[src/rtl/r5_pkg.sv]
// Shared constants, state encoding and the optional conjugation helper for the
// radix-5 output serializer. Helper exists only when R5_SER_CONJ_EN is defined.
package r5_pkg;

   localparam int DW   = 32;
   localparam int NPTS = 5;
   localparam int IW   = 3;

   localparam logic [IW-1:0] LAST_IDX = IW'(NPTS - 1);

   localparam logic [DW-1:0] DMAX = {1'b0, {(DW-1){1'b1}}};
   localparam logic [DW-1:0] DMIN = {1'b1, {(DW-1){1'b0}}};

   typedef enum logic [0:0] {
      IDLE = 1'b0,
      SEND = 1'b1
   } state_t;

`ifdef R5_SER_CONJ_EN
   // Negation with the one unrepresentable case clamped to the positive rail.
   function automatic logic [DW-1:0] conj_sat(input logic [DW-1:0] v);
      logic [DW-1:0] r;
      if (v == DMIN) begin
         r = DMAX;
      end else begin
         r = ~v + {{(DW-1){1'b0}}, 1'b1};
      end
      return r;
   endfunction
`endif

endpackage

[src/rtl/r5_ser_hold.sv]
// Bundle holding register for the radix-5 serializer: loads all NPTS points at
// once and exposes one of them through an index-selected read mux.
module r5_ser_hold
   import r5_pkg::*;
(
   input  logic                 clk,
   input  logic                 rst,
   input  logic                 load,
   input  logic [NPTS*DW-1:0]   in_re,
   input  logic [NPTS*DW-1:0]   in_img,
   input  logic [IW-1:0]        rd_idx,
   output logic [DW-1:0]        rd_re,
   output logic [DW-1:0]        rd_img
);

   logic [NPTS*DW-1:0] hold_re;
   logic [NPTS*DW-1:0] hold_img;

   // Whole-bundle capture.
   always_ff @(posedge clk or posedge rst) begin
      if (rst) begin
         hold_re  <= {(NPTS*DW){1'b0}};
         hold_img <= {(NPTS*DW){1'b0}};
      end else if (load) begin
         hold_re  <= in_re;
         hold_img <= in_img;
      end else begin
         hold_re  <= hold_re;
         hold_img <= hold_img;
      end
   end

   // Out-of-range indices read as zero.
   always_comb begin
      rd_re  = {DW{1'b0}};
      rd_img = {DW{1'b0}};
      for (int k = 0; k < NPTS; k++) begin
         if (rd_idx == IW'(k)) begin
            rd_re  = hold_re[k*DW +: DW];
            rd_img = hold_img[k*DW +: DW];
         end else begin
            rd_re  = rd_re;
            rd_img = rd_img;
         end
      end
   end

endmodule

[src/rtl/r5_out_serializer.sv]
// Radix-5 output serializer: takes a parallel 5-point bundle and streams it one
// point per cycle. Define R5_SER_CONJ_EN to emit the saturated conjugate on out_img.
module r5_out_serializer
   import r5_pkg::*;
(
   input  logic                 clk,
   input  logic                 rst,
   input  logic                 in_valid,
   output logic                 in_ready,
   input  logic [NPTS*DW-1:0]   in_re,
   input  logic [NPTS*DW-1:0]   in_img,
   output logic                 out_valid,
   input  logic                 out_ready,
   output logic [DW-1:0]        out_re,
   output logic [DW-1:0]        out_img,
   output logic [IW-1:0]        out_idx,
   output logic                 out_last,
   output logic                 busy
);

   state_t        state;
   state_t        state_next;
   logic [IW-1:0] idx;
   logic [IW-1:0] idx_next;
   logic          capture;
   logic          advance;
   logic [DW-1:0] rd_re;
   logic [DW-1:0] rd_img;
   logic [DW-1:0] pt_re;
   logic [DW-1:0] img_src;
   logic [DW-1:0] pt_img;

   // The read mux looks ahead at the next index so output registers load it directly.
   r5_ser_hold u_hold (
      .clk    (clk),
      .rst    (rst),
      .load   (capture),
      .in_re  (in_re),
      .in_img (in_img),
      .rd_idx (idx_next),
      .rd_re  (rd_re),
      .rd_img (rd_img)
   );

   // in_ready depends on registered state and out_ready only, never on in_valid.
   assign in_ready  = (state == IDLE) ||
                      ((state == SEND) && (idx == LAST_IDX) && out_ready);
   assign out_valid = (state == SEND);
   assign busy      = (state == SEND);
   assign out_idx   = idx;
   assign out_last  = (state == SEND) && (idx == LAST_IDX);

   // State and index registers.
   always_ff @(posedge clk or posedge rst) begin
      if (rst) begin
         state <= IDLE;
         idx   <= {IW{1'b0}};
      end else begin
         state <= state_next;
         idx   <= idx_next;
      end
   end

   // Next-state, index advance and capture decisions.
   always_comb begin
      state_next = state;
      idx_next   = idx;
      capture    = 1'b0;
      advance    = 1'b0;
      case (state)
         IDLE: begin
            if (in_valid) begin
               capture    = 1'b1;
               state_next = SEND;
               idx_next   = {IW{1'b0}};
            end else begin
               state_next = IDLE;
            end
         end
         SEND: begin
            if (out_ready) begin
               if (idx == LAST_IDX) begin
                  if (in_valid) begin
                     capture  = 1'b1;
                     idx_next = {IW{1'b0}};
                  end else begin
                     state_next = IDLE;
                     idx_next   = {IW{1'b0}};
                  end
               end else begin
                  advance  = 1'b1;
                  idx_next = idx + IW'(1'b1);
               end
            end else begin
               state_next = SEND;
            end
         end
         default: begin
            state_next = IDLE;
            idx_next   = {IW{1'b0}};
         end
      endcase
   end

   // On capture the hold register is not yet loaded, so point 0 bypasses it.
   always_comb begin
      pt_re   = rd_re;
      img_src = rd_img;
      if (capture) begin
         pt_re   = in_re[DW-1:0];
         img_src = in_img[DW-1:0];
      end else begin
         pt_re   = rd_re;
         img_src = rd_img;
      end
   end

`ifdef R5_SER_CONJ_EN
   assign pt_img = conj_sat(img_src);
`else
   assign pt_img = img_src;
`endif

   // Output data registers; they only move on a capture or an accepted point.
   always_ff @(posedge clk or posedge rst) begin
      if (rst) begin
         out_re  <= {DW{1'b0}};
         out_img <= {DW{1'b0}};
      end else if (capture || advance) begin
         out_re  <= pt_re;
         out_img <= pt_img;
      end else begin
         out_re  <= out_re;
         out_img <= out_img;
      end
   end

endmodule

[config.mk]
export PLATFORM = asap7
export DESIGN_NAME = r5_out_serializer
export DESIGN_NICKNAME = d
export VERILOG_FILES = /design/src/rtl/r5_pkg.sv /design/src/rtl/r5_ser_hold.sv /design/src/rtl/r5_out_serializer.sv
export SDC_FILE = /design/constraint.sdc
export NUM_CORES = 1
export LEC_CHECK = 0
export ABC_AREA = 1
export BUFFER_PORTS_ARGS = -buffer_cell BUFx4_ASAP7_75t_R
export CORE_ASPECT_RATIO = 0.75
export CORE_MARGIN = 1
export CORE_UTILIZATION = 63
export CORNER = WC
export DETAILED_ROUTE_END_ITERATION = 8
export HOLD_SLACK_MARGIN = 15.0
export PLACE_DENSITY = 0.89
export RECOVER_POWER = 25
export SLEW_MARGIN = 30
export SYNTH_ARGS = -nofsm -noshare
export SYNTH_HDL_FRONTEND = slang
export SYNTH_SLANG_ARGS = --single-unit
[constraint.sdc]
# times in ps, capacitances in fF
create_clock -name clk -period 3250 [get_ports clk]
set_input_delay 0 -clock clk [delete_from_list [all_inputs] [get_ports clk]]
set_output_delay 0 -clock clk [all_outputs]
set_load 10 [all_outputs]
# [Word-level counts from Yosys, hierarchy flattened]
# Index checks and enable logic that the tools add are counted.
[word_totals] register_bits=388 output_inout_bits=71 wordCells=44
[classes] mux=26 addsub=1 n_eq_ne=5 n_bitwise=1 reduce_logical=5
[ops] cell="two-way mux 32 bit" count=12
[ops] cell="two-way mux 3 bit" count=3
[ops] cell="two-way mux 1 bit" count=8
[ops] cell="equality test 3 x 2 -> 1 bit (second input constant)" count=2
[ops] cell="equality test 3 bit (second input constant)" count=2
[ops] cell="one-hot mux 3 bit (2 select lines)" count=1
[ops] cell="one-hot mux 1 bit (2 select lines)" count=2
[ops] cell="adder 3 x 1 -> 3 bit (second input constant)" count=1
[ops] cell="equality test 3 x 1 -> 1 bit (second input constant)" count=1
[ops] cell="zero test 3 bit" count=1
[ops] cell="logical AND 1 bit" count=2
[ops] cell="logical OR 1 bit" count=2
[ops] cell="inverter 1 bit" count=1

# [Longest topological paths before layout]
# Gate-level depths: netlist of run 1.
[logic_depth] word_depth=11 mapped_depth=13

# [Modules after synthesis]
# Synthesis of run 1 repeated with hierarchy kept, for this count alone.
[hier_totals] cells_unflattened=2456 area_unflattened_um2=340.385
[by_module_without_submodules] mod="r5_ser_hold" area_per_inst_um2=257.016 cells_per_inst=1792 instances=1
[by_module_without_submodules] mod="r5_out_serializer" area_per_inst_um2=83.368 cells_per_inst=664 instances=1

# [Worst setup path before layout of run 1]
# OpenSTA, ideal clock, no wires.
[synth_timing] kind="flip-flop to flip-flop" start="register idx[0], in the netlist out_idx[0]" end="register out_img[10]" slack_ps=2740.6 period_less_slack_ps=509.4 required_time_ps=3211.5 stages_incl_launch_ff=13 t_arrival_ps=470.9 cell_sequence="DFFASRHQNx1 BUFx12f INVx6 NAND2x1 OAI21x1 NAND2x1 AOI21x1 BUFx6f BUFx6f NAND3x1 NAND3x1 OAI21x1 AOI21x1"
[synth_via] elab_chain_cells=11
[synth_rtl] element="start, declared" line_no="r5_out_serializer.sv:23" text="logic [IW-1:0] idx;"
[synth_rtl] element="start signal, assigned" line_no="r5_out_serializer.sv:57" text="idx <= {IW{1'b0}};"
[synth_rtl] element="start signal, assigned" line_no="r5_out_serializer.sv:60" text="idx <= idx_next;"
[synth_rtl] element="adder 3 x 1 -> 3 bit / equality test 3 bit (equally long branches)" line_no="r5_out_serializer.sv:92, r5_out_serializer.sv:82"
[synth_rtl] element="two-way mux 3 bit" line_no="r5_out_serializer.sv:82" text="if (idx == LAST_IDX) begin"
[synth_rtl] element="two-way mux 3 bit" line_no="r5_out_serializer.sv:81" text="if (out_ready) begin"
[synth_rtl] element="one-hot mux 3 bit (2 select lines)" line_no="r5_out_serializer.sv:70" text="case (state)"
[synth_rtl] element="zero test 3 bit" line_no="r5_ser_hold.sv:38" text="if (rd_idx == IW'(k)) begin"
[synth_rtl] element="two-way mux 32 bit (5 in a row)" line_no="r5_ser_hold.sv:38"
[synth_rtl] element="two-way mux 32 bit" line_no="r5_out_serializer.sv:109" text="if (capture) begin"
[synth_rtl] element="end signal, assigned" line_no="r5_out_serializer.sv:128" text="out_img <= {DW{1'b0}};"
[synth_rtl] element="end signal, assigned" line_no="r5_out_serializer.sv:131" text="out_img <= pt_img;"
[synth_rtl] element="end signal, assigned" line_no="r5_out_serializer.sv:134" text="out_img <= out_img;"
[synth_rtl] element="end, declared" line_no="r5_out_serializer.sv:15" text="output logic [DW-1:0] out_img,"
# Several ways; a longest one is shown, not always the timed one.
# A chain may end at the register's enable or synchronous reset.

# [Worst setup path after layout of run 1]
[layout_timing] start="register idx[0], in the netlist out_idx[0]" end="register u_hold.hold_re[71]"
[layout_via] elab_chain_cells=4
[layout_rtl] element="equality test 3 bit" line_no="r5_out_serializer.sv:82"
[layout_rtl] element="two-way mux 1 bit" line_no="r5_out_serializer.sv:82"
[layout_rtl] element="two-way mux 1 bit" line_no="r5_out_serializer.sv:81"
[layout_rtl] element="one-hot mux 1 bit (2 select lines)" line_no="r5_out_serializer.sv:70"
[layout_rtl] element="end signal, assigned" line_no="r5_ser_hold.sv:22" text="hold_re <= {(NPTS*DW){1'b0}};"
[layout_rtl] element="end signal, assigned" line_no="r5_ser_hold.sv:25" text="hold_re <= in_re;"
[layout_rtl] element="end signal, assigned" line_no="r5_ser_hold.sv:28" text="hold_re <= hold_re;"
[layout_rtl] element="end, declared" line_no="r5_ser_hold.sv:16" text="logic [NPTS*DW-1:0] hold_re;"
# No other way between the ends.

==> qor.csv, run 1 <==
stage;metric;value;unit
status;status;finished, violations left;
status;violations;slew limit;
worst_setup_path;end_kind;register;
cts;h-tree-depth;1;
worst_setup_path;critPathKind;reg2reg;
cts;clk_path_buf_depth;3;
timing;post-route-period-util;0.3399;
drt;wl_per_cell;3.168;um
cells_and_area;layout.cells.non_filler;4320;
global_route;grt_max_degree;82;
worst_setup_path;worstPathRequired;3346;ps
timing;grt_setup_unrepaired;no;
logic_synthesis;yosysWarnings;1;
power_and_ir_drop;p_int;424.7;uW
worst_setup_path;crit_family;buffers and inverters;
cells_and_area;drive_above_1_share;0.4809;
power_and_ir_drop;p_leak;5133;nW
logic_synthesis;yosysSeqAreaShare;0.4607;
logic_synthesis;synth_area_leaders;DFFASRHQNx1 46%, NAND3x1 13%, OA21x2 6.1%;
placement;io_buffer_count;394;
cts;clk_latency;134;ps
drt;drt-m2-wl;2915;um
power_and_ir_drop;p_total;786.1;uW
global_route;grt_first_pass_wirelength;13460;um
drt;firstDrtPassIters;6;
floorplanning;initial_core_util;0.6425;
floorplanning;fp.dieW;27.99;um
cells_and_area;fin_nets;4453;
timing;min_period;1105;ps
logic_synthesis;synth_ff_type;DFFASRHQNx1;
drt;vias;34240;
global_route;grt_remaining_overflow;0;
drt;avgViaCountPerCell;7.925;
worst_setup_path;worst-path-buf-inv;11;
logic_synthesis;synth.most_common_cell;DFFASRHQNx1;
logic_synthesis;syn_area;319.3;um2
run;drv_cap;0;
logic_synthesis;synth.avg_cell_area;0.1489;um2
drt;drtAntennaViolNets;0;
drt;dr_wl_m3;6998;um
cts;cts_tree;done;
cts;clkTransAtPathRegs;29;ps
timing;hold_violations;0;
timing;final.setup.tns;0;ps
timing;worst-slew-pin-transition;422.2;ps
drt;wl;13690;um
floorplanning;dieArea;601.7;um2
timing;fin_worst_skew;16.17;ps
logic_synthesis;async_flop_share;1.000;
drt;drt-initial-drc-count;1070;
logic_synthesis;synth_cells;2144;
worst_setup_path;cp_max_fo;61;
cts;clock_sinks;388;
global_route;grt_use_total;0.1730;
drt;m4_length;2504;um
worst_setup_path;slowest_delay;167;ps
floorplanning;ioPinCount;395;
power_and_ir_drop;power_frac_comb;0.608;
placement;pre_cts_slack;2275;ps
drt;drcViolationCount;0;
floorplanning;core;496.9;um2
power_and_ir_drop;pwr_density_cell;1639;nW/um2
cells_and_area;antenna_cells_inserted;0;
power_and_ir_drop;switching_share;0.4533;
placement;place_hpwl;5086;um
worst_setup_path;crit_top_cell;BUFx16f;
power_and_ir_drop;pwr-share-clk;0.106;
global_route;grt_pass1_vias;24910;
timing;setup_violations;0;
logic_synthesis;ys_ff_latch;388;
placement;dpl.cell_count;2978;
power_and_ir_drop;seqPwrFrac;0.286;
cells_and_area;syn2layout_area_growth;50.23;%
worst_setup_path;cp-startpoint;out_idx[0]$_DFF_PP0_;
worst_setup_path;worstPathArrival;1201;ps
worst_setup_path;worstSetupStartpointType;register;
logic_synthesis;synth_common_cells;388 x DFFASRHQNx1, 324 x INVx1, 258 x NAND3x1;
logic_synthesis;synth_top_area_frac;0.4607;
logic_synthesis;ys_types;27;
cts;cts_made_buffers;21;
worst_setup_path;path_cells;NAND2x2 -> NOR2x1 -> AOI21x1 -> INVx5 -> NAND2x2 -> BUFx5 -> BUFx16f -> BUFx16f -> BUFx5 -> BUFx16f -> BUFx16f -> BUFx5 -> BUFx16f -> BUFx16f -> OA21x2 -> BUFx2;
timing;maxSlewViolCount;114;
logic_synthesis;yosys.area.top_type;DFFASRHQNx1;
power_and_ir_drop;peakVddDrop;0.001254;V
timing;timing.slew.headroom;-0.3195;
cells_and_area;n_fill_cell;758;
worst_setup_path;slowest_stage;DFFASRHQNx1;
worst_setup_path;rr_startpoint;out_idx[0]$_DFF_PP0_;
floorplanning;num_rows;71;
drt;top_layer;M7;
cts;root_buffer;BUFx8;
floorplanning;die_h;21.50;um
worst_hold_path;worstHoldPathType;in2reg;
power_and_ir_drop;switchingPower;356.3;uW
timing;setup_slack;2145;ps
worst_hold_path;hp-start;in_re[92];
timing;fmax;905.4;MHz
placement;gp_congestion;0.5833;
## state kept, by name (all words and copies together) (netlist names)
signal / cells
u_hold.hold_re: 160
busy: 1
out_re: 32
out_idx: 3
out_img: 32
u_hold.hold_img: 160
## power by group through the flow
stage / clock [mW] / sequential (mW) / combinational [mW]
after CTS: 0.0794 / 0.217 / 0.401
after global routing: 0.0843 / 0.226 / 0.481
after global placement: 0 / 0.218 / 0.355
after detailed placement: 0 / 0.219 / 0.365
final: 0.0833 / 0.225 / 0.478
after floorplan: 0 / 0.217 / 0.329
## kinds of logic after synthesis
group / after synthesis / synth area share
and+or+nand+nor: 664 / 0.2437
AOI/OAI and AO/OA: 587 / 0.1940
buffers and inverters: 503 / 0.1010
DFF: 388 / 0.4607
xor gates and xnor gates: 1 / 0.0005024
other: 1 / 0.0001370
## path summary, 6_finish.rpt
path                       depth (start not counted)  slack, ps                               to
max                                               16       2145   u_hold.hold_re[71]$_DFFE_PP0P_
min                                                6         16   u_hold.hold_re[92]$_DFFE_PP0P_
max reg2reg                                       16       2145   u_hold.hold_re[71]$_DFFE_PP0P_
min reg2reg                                        3        111          out_img[15]$_DFFE_PP0P_
max in group asynchronous                         10       2737           out_re[22]$_DFFE_PP0P_
min in group asynchronous                          7         78  u_hold.hold_img[61]$_DFFE_PP0P_
## per-stage QoR
stage / util / hold slack (ps) / instance area (um2)
6_report: 0.9652 / 16.21 / 479.6
5_1_grt: 0.9652 / 14.01 / 479.6
4_1_cts: 0.8516 / -70.43 / 423.1
3_5_place_dp: 0.7455 / 52.08 / 370.4
3_3_place_gp: 0.7399 / 51.95 / 367.6
2_1_floorplan: - / 6.851 / 336.2
## final cells by class
type,count,area (um2),area share
Clock buffer,32,8.267,0.01724
Clock inverter,4,0.3208,0.0006688
Inverter,330,14.73,0.03070
Multi-Input combinational cell,1252,140.0,0.2918
Sequential cell,388,147.1,0.3067
Tap cell,178,5.190,0.01082
Tie cell,388,16.97,0.03539
Timing Repair Buffer,1748,147.1,0.3067
## worst min-delay path, delay by kind of cell
kind            cells  cell delay, ps
buf+inv             5             143
compound gates      1              34
## per-layer routing
metal  GRT usage  vias to the layer above
M2        0.3783                    16880
M1             -                    10560
M7             0                        -
M3        0.3760                     5695
M5       0.04970                       18
M4       0.04250                     1080
M6             0                        6
## cells in the final DEF, fill, tap and decap left out, types with 64 or more instances in the layout
master,synthesis,layout
OAI21x1,71,71
NAND2x1,134,133
AOI21x1,68,68
AO21x1,192,192
BUFx2,111,1290
NOR2x1,135,135
BUFx4,5,394
NAND3x1,258,258
OAI22x1,64,64
AND3x1,129,129
TIEHIx1,1,388
OA21x2,192,192
INVx1,324,324
DFFASRHQNx1,388,388
## repair_timing
| item | in CTS | in global routing |
|---|---|---|
| hold buffers | 604 | 674 |
| hold endpoints to repair | 439 | 338 |
| setup buffers | 0 | 0 |
Power figures use the tool's default switching activity.
==> inputs of run 2 (changes only) <==
Settings changed: ABC_AREA 1 to 0, CORE_UTILIZATION 63 to 52, PLACE_DENSITY 0.89 to 0.8.
Clock period 3250 ps to 890 ps, I/O delays scaled along.
==> run 2 against run 1 <==
  * The flow finishes with violations (hold timing, slew limit)
  * Fmax increased by 60%
  * Global-route usage fell by 3.3 points
  * Sequential share of layout area increased by 2.5 points
  * Critical endpoint is now u_hold.hold_img[105]$_DFFE_PP0P_
  * Largest power group unchanged
==> qor.csv, run 2 <==
stage;metric;value;unit;change
power_and_ir_drop;pwr_density_cell;5725;nW/um2;+250%
drt;firstDrtPassIters;6;;unchanged
timing;worst-slew-pin-transition;450.0;ps;+27.72 ps
global_route;grt_pass1_vias;21930;;-12%
drt;vias;27730;;-19%
worst_setup_path;end_kind;register;;
worst_hold_path;min_path_cells;5;;-1
timing;setup_violations;0;;unchanged
logic_synthesis;synth-simple-area-share;0.1216;;-0.1220
drt;avgViaCountPerCell;7.055;;-11%
drt;dr_wl_m3;5249;um;-25%
worst_setup_path;r2r_setup_slack;200;ps;-1946 ps
timing;timing.slew.headroom;-0.4061;;-0.08664
timing;fin_worst_skew;16.53;ps;+0.3625 ps
global_route;grt_remaining_overflow;0;;unchanged
placement;place_area;346.0;um2;-6.6%
cells_and_area;fin_nets;4053;;-9.0%
cells_and_area;top_regs;u_hold.hold_img (160), u_hold.hold_re (160);;
status;status;finished, violations left;;
worst_setup_path;cp_max_fo;42;;-31%
worst_setup_path;worstPathRequired;996;ps;-2351 ps
drt;wl;9908;um;-28%
placement;gp_congestion;0.5758;;-1.3%
cells_and_area;syn2layout_area_growth;51.59;%;
logic_synthesis;ys_types;34;;+26%
drt;drt-m2-wl;2609;um;-10%
cts;clock_sinks;388;;unchanged
logic_synthesis;synth_ff_type;DFFASRHQNx1;;
logic_synthesis;synth_common_cells;388 x DFFASRHQNx1, 323 x NAND2x1, 323 x OA21x2;;
global_route;grt_use_total;0.1399;;-0.03311
logic_synthesis;syn_area;292.7;um2;-8.3%
logic_synthesis;yosysSeqAreaShare;0.5025;;+0.04179
logic_synthesis;synth-adder-area-share;0;;unchanged
logic_synthesis;synth_comb_area_leader;compound AO/OA/AOI/OAI gates;;
cells_and_area;drive_above_1_share;0.5979;;+0.1170
worst_hold_path;worstHoldPathType;in2reg;;
cells_and_area;layout_commonest_cell;BUFx2;;
cts;cts_made_buffers;22;;+4.8%
floorplanning;num_rows;75;;+5.6%
timing;whs;-13.67;ps;-29.89 ps
timing;post-route-period-util;0.7757;;+0.4358
timing;hold_violations;184;;+184
worst_hold_path;holdPathEnd;u_hold.hold_img[150]$_DFFE_PP0P_;;
timing;final.setup.tns;0;ps;unchanged
floorplanning;initial_core_util;0.5290;;-0.1135
placement;pre_cts_slack;257.3;ps;-2018 ps
drt;drtAntennaViolNets;0;;unchanged
logic_synthesis;yosysWarnings;1;;unchanged
logic_synthesis;synth_top_area_frac;0.5025;;+0.04179
logic_synthesis;async_flop_share;1.000;;unchanged
power_and_ir_drop;peakVddDrop;0.003689;V;+190%
timing;grt_setup_unrepaired;no;;
floorplanning;fp.dieW;29.40;um;+5.0%
logic_synthesis;synth.most_common_cell;DFFASRHQNx1;;
floorplanning;die_h;22.55;um;+4.9%
worst_setup_path;r2r_cells;7;;-9
worst_setup_path;worstPathArrival;796;ps;-405 ps
floorplanning;dieArea;662.7;um2;+10%
worst_hold_path;hp-start;in_img[150];;
logic_synthesis;ys_ff_latch;388;;unchanged
power_and_ir_drop;p_leak;4564;nW;-11%
logic_synthesis;synth_area_leaders;DFFASRHQNx1 50%, OA21x2 11%, NAND2x1 9.7%;;
placement;io_buffer_count;394;;unchanged
cells_and_area;finish.instance_area;443.7;um2;-7.5%
floorplanning;core;553.3;um2;+11%
cells_and_area;antenna_cells_inserted;0;;unchanged
logic_synthesis;synth_cells;1794;;-16%
logic_synthesis;yosys.area.top_type;DFFASRHQNx1;;
drt;wl_per_cell;2.520;um;-20%
worst_setup_path;cp-startpoint;out_idx[0]$_DFF_PP0_;;
logic_synthesis;synth_xor_area_frac;0.001096;;+0.0005935
timing;maxSlewViolCount;64;;-44%
worst_setup_path;rr_startpoint;out_idx[0]$_DFF_PP0_;;
cts;cts_tree;done;;
cells_and_area;final-seq-area;147.1;um2;unchanged
cts;h-tree-depth;1;;unchanged
logic_synthesis;synth-compound-area-share;0.2890;;+0.09500
timing;setup_slack;199.6;ps;-1946 ps
drt;m4_length;1385;um;-45%
cts;clk_latency;136;ps;+2 ps
cts;root_buffer;BUFx8;;
worst_setup_path;critPathKind;reg2reg;;
placement;place_hpwl;5137;um;+1.0%
global_route;grt_first_pass_wirelength;11850;um;-12%
timing;fmax;1448;MHz;+60%
drt;drt-initial-drc-count;848;;-21%
logic_synthesis;synth.avg_cell_area;0.1632;um2;+9.6%
worst_setup_path;worstSetupStartpointType;register;;
global_route;grt_max_degree;88;;+7.3%
drt;drcViolationCount;0;;unchanged
worst_setup_path;regToRegEndpoint;u_hold.hold_img[105]$_DFFE_PP0P_;;
cts;clkTransAtPathRegs;31;ps;+2 ps
run;drv_cap;0;;unchanged
cells_and_area;final_cell_mix;1237 x BUFx2, 394 x BUFx4, 388 x DFFASRHQNx1, 388 x TIEHIx1;;
timing;min_period;690.4;ps;-414.1 ps
floorplanning;ioPinCount;395;;unchanged
cells_and_area;multiInputGateArea;120.5;um2;-14%
cells_and_area;fin_util;0.8020;;-0.1633
cells_and_area;n_fill_cell;1893;;+150%
cts;clk_path_buf_depth;3;;unchanged
status;violations;hold timing, slew limit;;
==> run 2: logic make-up (layout without fill, tap and decap cells) <==
group | count (synthesis) | count (layout)
other | 1 | 388
XOR/XNOR | 2 | 2
buffers and inverters | 340 | 1902
flip-flops | 388 | 388
AND/OR/NAND/NOR | 403 | 403
AO/OA/AOI/OAI | 660 | 660
==> run 2: worst max-delay path: stages, from the launching register on <==
cell         delay, ps
DFFASRHQNx1        162
NAND2x2             57
OA31x2              55
OR2x2               89
BUFx6f              84
BUFx2              101
OA21x2              59
BUFx2               30
==> run 2: report_power, final <==
part	switching, mW	total (mW)	internal (mW)
sequential	0.162	0.879	0.716
clock	0.146	0.304	0.157
combinational	0.647	1.36	0.707
==> run 2: cell type report <==
cell class                 instances  share of cell area
clock inverter                     5            0.001479
inverter                         201             0.02060
tap                              188             0.01235
multi-input combinational       1065              0.2716
tie                              388             0.03825
sequential                       388              0.3315
clock buffer                      33             0.01902
timing repair buffer            1663              0.3052
==> run 2: metrics by stage <==
stage | total power, mW | cells
after floorplan | 1.788 | 2181
after global placement | 1.916 | 2678
after detailed placement | 1.939 | 2685
after CTS | 2.356 | 3270
after global routing | 2.594 | 3931
final | 2.540 | 3931
==> run 2: per-layer routing <==
metal  track usage  vias to the layer above  share of wire
M6      0.00009358                        4        0.00010
M1               -                     9546              -
M5         0.03868                        7          0.066
M3          0.2947                     2883           0.53
M2          0.3130                    14700           0.26
M4         0.03843                      592           0.14
M7        0.001788                        -        0.00030
==> run 2: worst max path at each step <==
stage,end,slack [ps]
floorplan,busy$_DFF_PP0_,274
global placement,out_re[8]$_DFFE_PP0P_,266
detailed placement,u_hold.hold_img[76]$_DFFE_PP0P_,257
CTS,u_hold.hold_img[105]$_DFFE_PP0P_,226
global route,u_hold.hold_img[105]$_DFFE_PP0P_,190
finish,u_hold.hold_img[105]$_DFFE_PP0P_,200
==> run 2: what timing repair did <==
item,4_1_cts,5_1_grt
hold buffers,547,656
setup buffers,0,0
hold endpoints to repair,476,389
==> inputs of run 3 (changes only) <==
Clock period 890 ps to 610 ps, I/O delays scaled along.
==> run 3 against run 2 <==
  * The flow still finishes with violations (hold timing, slew limit)
  * Non-clock buffer count up 12
  * Sequential cell count unchanged
  * Die area unchanged
  * Total power up 45%
  * Worst hold slack worse by 12 ps
  * Cell count up 0.23%
  * Register-to-register slack worse by 180 ps
  * Largest cell class unchanged
==> qor.csv, run 3 (synthesis results as in run 2) <==
stage;metric;value;unit;change
worst_setup_path;end_kind;register;;
timing;grt_setup_unrepaired;no;;
power_and_ir_drop;p_leak;4562;nW;about the same
status;violations;hold timing, slew limit;;
worst_setup_path;slowest_delay;159;ps;-3 ps
timing;fmax;1694;MHz;+17%
power_and_ir_drop;pwr_density_cell;8313;nW/um2;+45%
worst_setup_path;critPathKind;reg2reg;;
cells_and_area;multiInputGateArea;120.5;um2;unchanged
worst_setup_path;path_cells;NAND2x2 -> OA31x2 -> OR2x2 -> BUFx6f -> BUFx6f -> BUFx6f -> NAND2x1 -> OA21x2 -> BUFx2;;
cells_and_area;fin_nets;4064;;+0.27%
floorplanning;num_rows;75;;unchanged
placement;gp_congestion;0.5846;;+1.5%
worst_setup_path;cp_max_fo;32;;-24%
timing;maxSlewViolCount;128;;+100%
timing;fin_worst_skew;12.32;ps;-4.206 ps
global_route;use_m3;0.2961;;+0.001396
cts;clkTransAtPathRegs;24;ps;-7 ps
cts;cts_made_buffers;21;;-4.5%
global_route;grt_max_degree;82;;-6.8%
drt;drt-initial-drc-count;761;;-10%
worst_hold_path;worstHoldPathType;in2reg;;
status;status;finished, violations left;;
floorplanning;initial_core_util;0.5290;;unchanged
cells_and_area;layout_commonest_cell;BUFx2;;
worst_setup_path;worstPathRequired;709;ps;-286 ps
cts;clk_path_buf_depth;3;;unchanged
timing;whs;-25.49;ps;-11.82 ps
cells_and_area;final_cell_mix;1236 x BUFx2, 394 x BUFx4, 388 x DFFASRHQNx1, 388 x TIEHIx1;;
timing;post-route-period-util;0.9677;;+0.1920
cells_and_area;syn2layout_area_growth;51.57;%;about the same
timing;setup_violations;0;;unchanged
floorplanning;ioPinCount;395;;unchanged
timing;timing.slew.headroom;-0.6718;;-0.2657
cells_and_area;drive_above_1_share;0.5986;;+0.0006980
global_route;grtUsagem2;0.3177;;+0.004685
cts;clk_latency;130;ps;-6 ps
global_route;grt_first_pass_wirelength;11930;um;+0.62%
worst_setup_path;worstSetupStartpointType;register;;
cts;post-cts-setup-buffers;0;;unchanged
timing;final.setup.tns;0;ps;unchanged
drt;avgViaCountPerCell;7.043;;-0.17%
placement;io_buffer_count;394;;unchanged
power_and_ir_drop;peakVddDrop;0.006003;V;+63%
global_route;grtUsagem4;0.03965;;+0.001219
cells_and_area;final-seq-area;147.1;um2;unchanged
drt;vias;27750;;+0.061%
run;drv_cap;0;;unchanged
global_route;grt_use_total;0.1410;;+0.001158
global_route;grt_pass1_vias;22070;;+0.63%
global_route;grt_busiest_layer;M2;;
cts;h-tree-depth;1;;unchanged
cells_and_area;n_fill_cell;1887;;-0.32%
cells_and_area;antenna_cells_inserted;0;;unchanged
floorplanning;core;553.3;um2;unchanged
global_route;grt_remaining_overflow;0;;unchanged
cts;hold_buffers;548;;+0.18%
cells_and_area;top_regs;u_hold.hold_img (160), u_hold.hold_re (160);;
drt;wl_per_cell;2.542;um;+0.87%
drt;drcViolationCount;0;;unchanged
cts;clock_sinks;388;;unchanged
worst_setup_path;worstPathArrival;690;ps;-106 ps
power_and_ir_drop;p_total;3.688;mW;+45%
worst_setup_path;crit_top_cell;BUFx6f;;
worst_setup_path;slowest_stage;DFFASRHQNx1;;
drt;drtAntennaViolNets;0;;unchanged
timing;hold_violations;64;;-65%
floorplanning;die_h;22.55;um;unchanged
floorplanning;dieArea;662.7;um2;unchanged
drt;wl;10020;um;+1.1%
floorplanning;fp.dieW;29.40;um;unchanged
placement;place_hpwl;5130;um;-0.13%
cts;cts_tree;done;;
cts;root_buffer;BUFx8;;
timing;min_period;590.3;ps;-100.1 ps
timing;worst-slew-pin-transition;535.0;ps;+85.02 ps
drt;firstDrtPassIters;7;;+1
-- run 3: power by group --
group / leakage (nW) / switching (mW) / internal, mW / total [mW]
Clock: 171 / 0.204 / 0.213 / 0.417
Sequential: 1050 / 0.238 / 1.04 / 1.28
Combinational: 3340 / 0.951 / 1.03 / 1.99
-- run 3: area by class of cell --
class | instances | area share
Clock buffer | 32 | 0.01788
Timing Repair Buffer | 1675 | 0.3075
Tie cell | 388 | 0.03825
Tap cell | 188 | 0.01236
Sequential cell | 388 | 0.3315
Multi-Input combinational cell | 1065 | 0.2717
Clock inverter | 3 | 0.0005258
Inverter | 201 | 0.02028
-- run 3: worst paths after layout --
kind,from,to,slack [ps],cells past startpoint
min in group asynchronous,rst,u_hold.hold_re[101]$_DFFE_PP0P_,94,7
hold / removal,in_re[130],u_hold.hold_re[130]$_DFFE_PP0P_,-25,4
setup reg to reg,out_idx[1]$_DFF_PP0_,u_hold.hold_img[128]$_DFFE_PP0P_,20,9
setup / recovery,out_idx[1]$_DFF_PP0_,u_hold.hold_img[128]$_DFFE_PP0P_,20,9
hold reg to reg,u_hold.hold_re[130]$_DFFE_PP0P_,u_hold.hold_re[130]$_DFFE_PP0P_,107,2
max in group asynchronous,rst,u_hold.hold_img[104]$_DFFE_PP0P_,192,9
-- run 3: metrics by stage --
step | hold slack, ps | setup WS, ps | utilization | std cells | cell area, um2
after CTS | -87.90 | 45.27 | 0.7148 | 3277 | 395.5
after global placement | 48.55 | 73.72 | 0.6265 | 2691 | 346.7
after floorplan | 14.85 | 132.3 | - | 2181 | 309.7
final | -25.49 | 19.73 | 0.8018 | 3940 | 443.7
after detailed placement | 47.47 | 65.20 | 0.6277 | 2694 | 347.3
after global routing | -31.58 | 13.20 | 0.8018 | 3940 | 443.7
-- run 3: layer usage --
metal | wire, um | part of all wire | vias up
M7 | 12 | 0.0012 | -
M6 | 5 | 0.00050 | 9
M5 | 600 | 0.060 | 11
M4 | 1443 | 0.14 | 552
M3 | 5371 | 0.54 | 3047
M2 | 2583 | 0.26 | 14570
M1 | - | - | 9566
-- run 3: worst max-delay path: cells and delay by family (launching register included) --
family / cells / cell delay (ps)
DFF: 1 / 159
and+or+nand+nor: 3 / 115
AOI/OAI and AO/OA: 2 / 89
buffers and inverters: 4 / 179
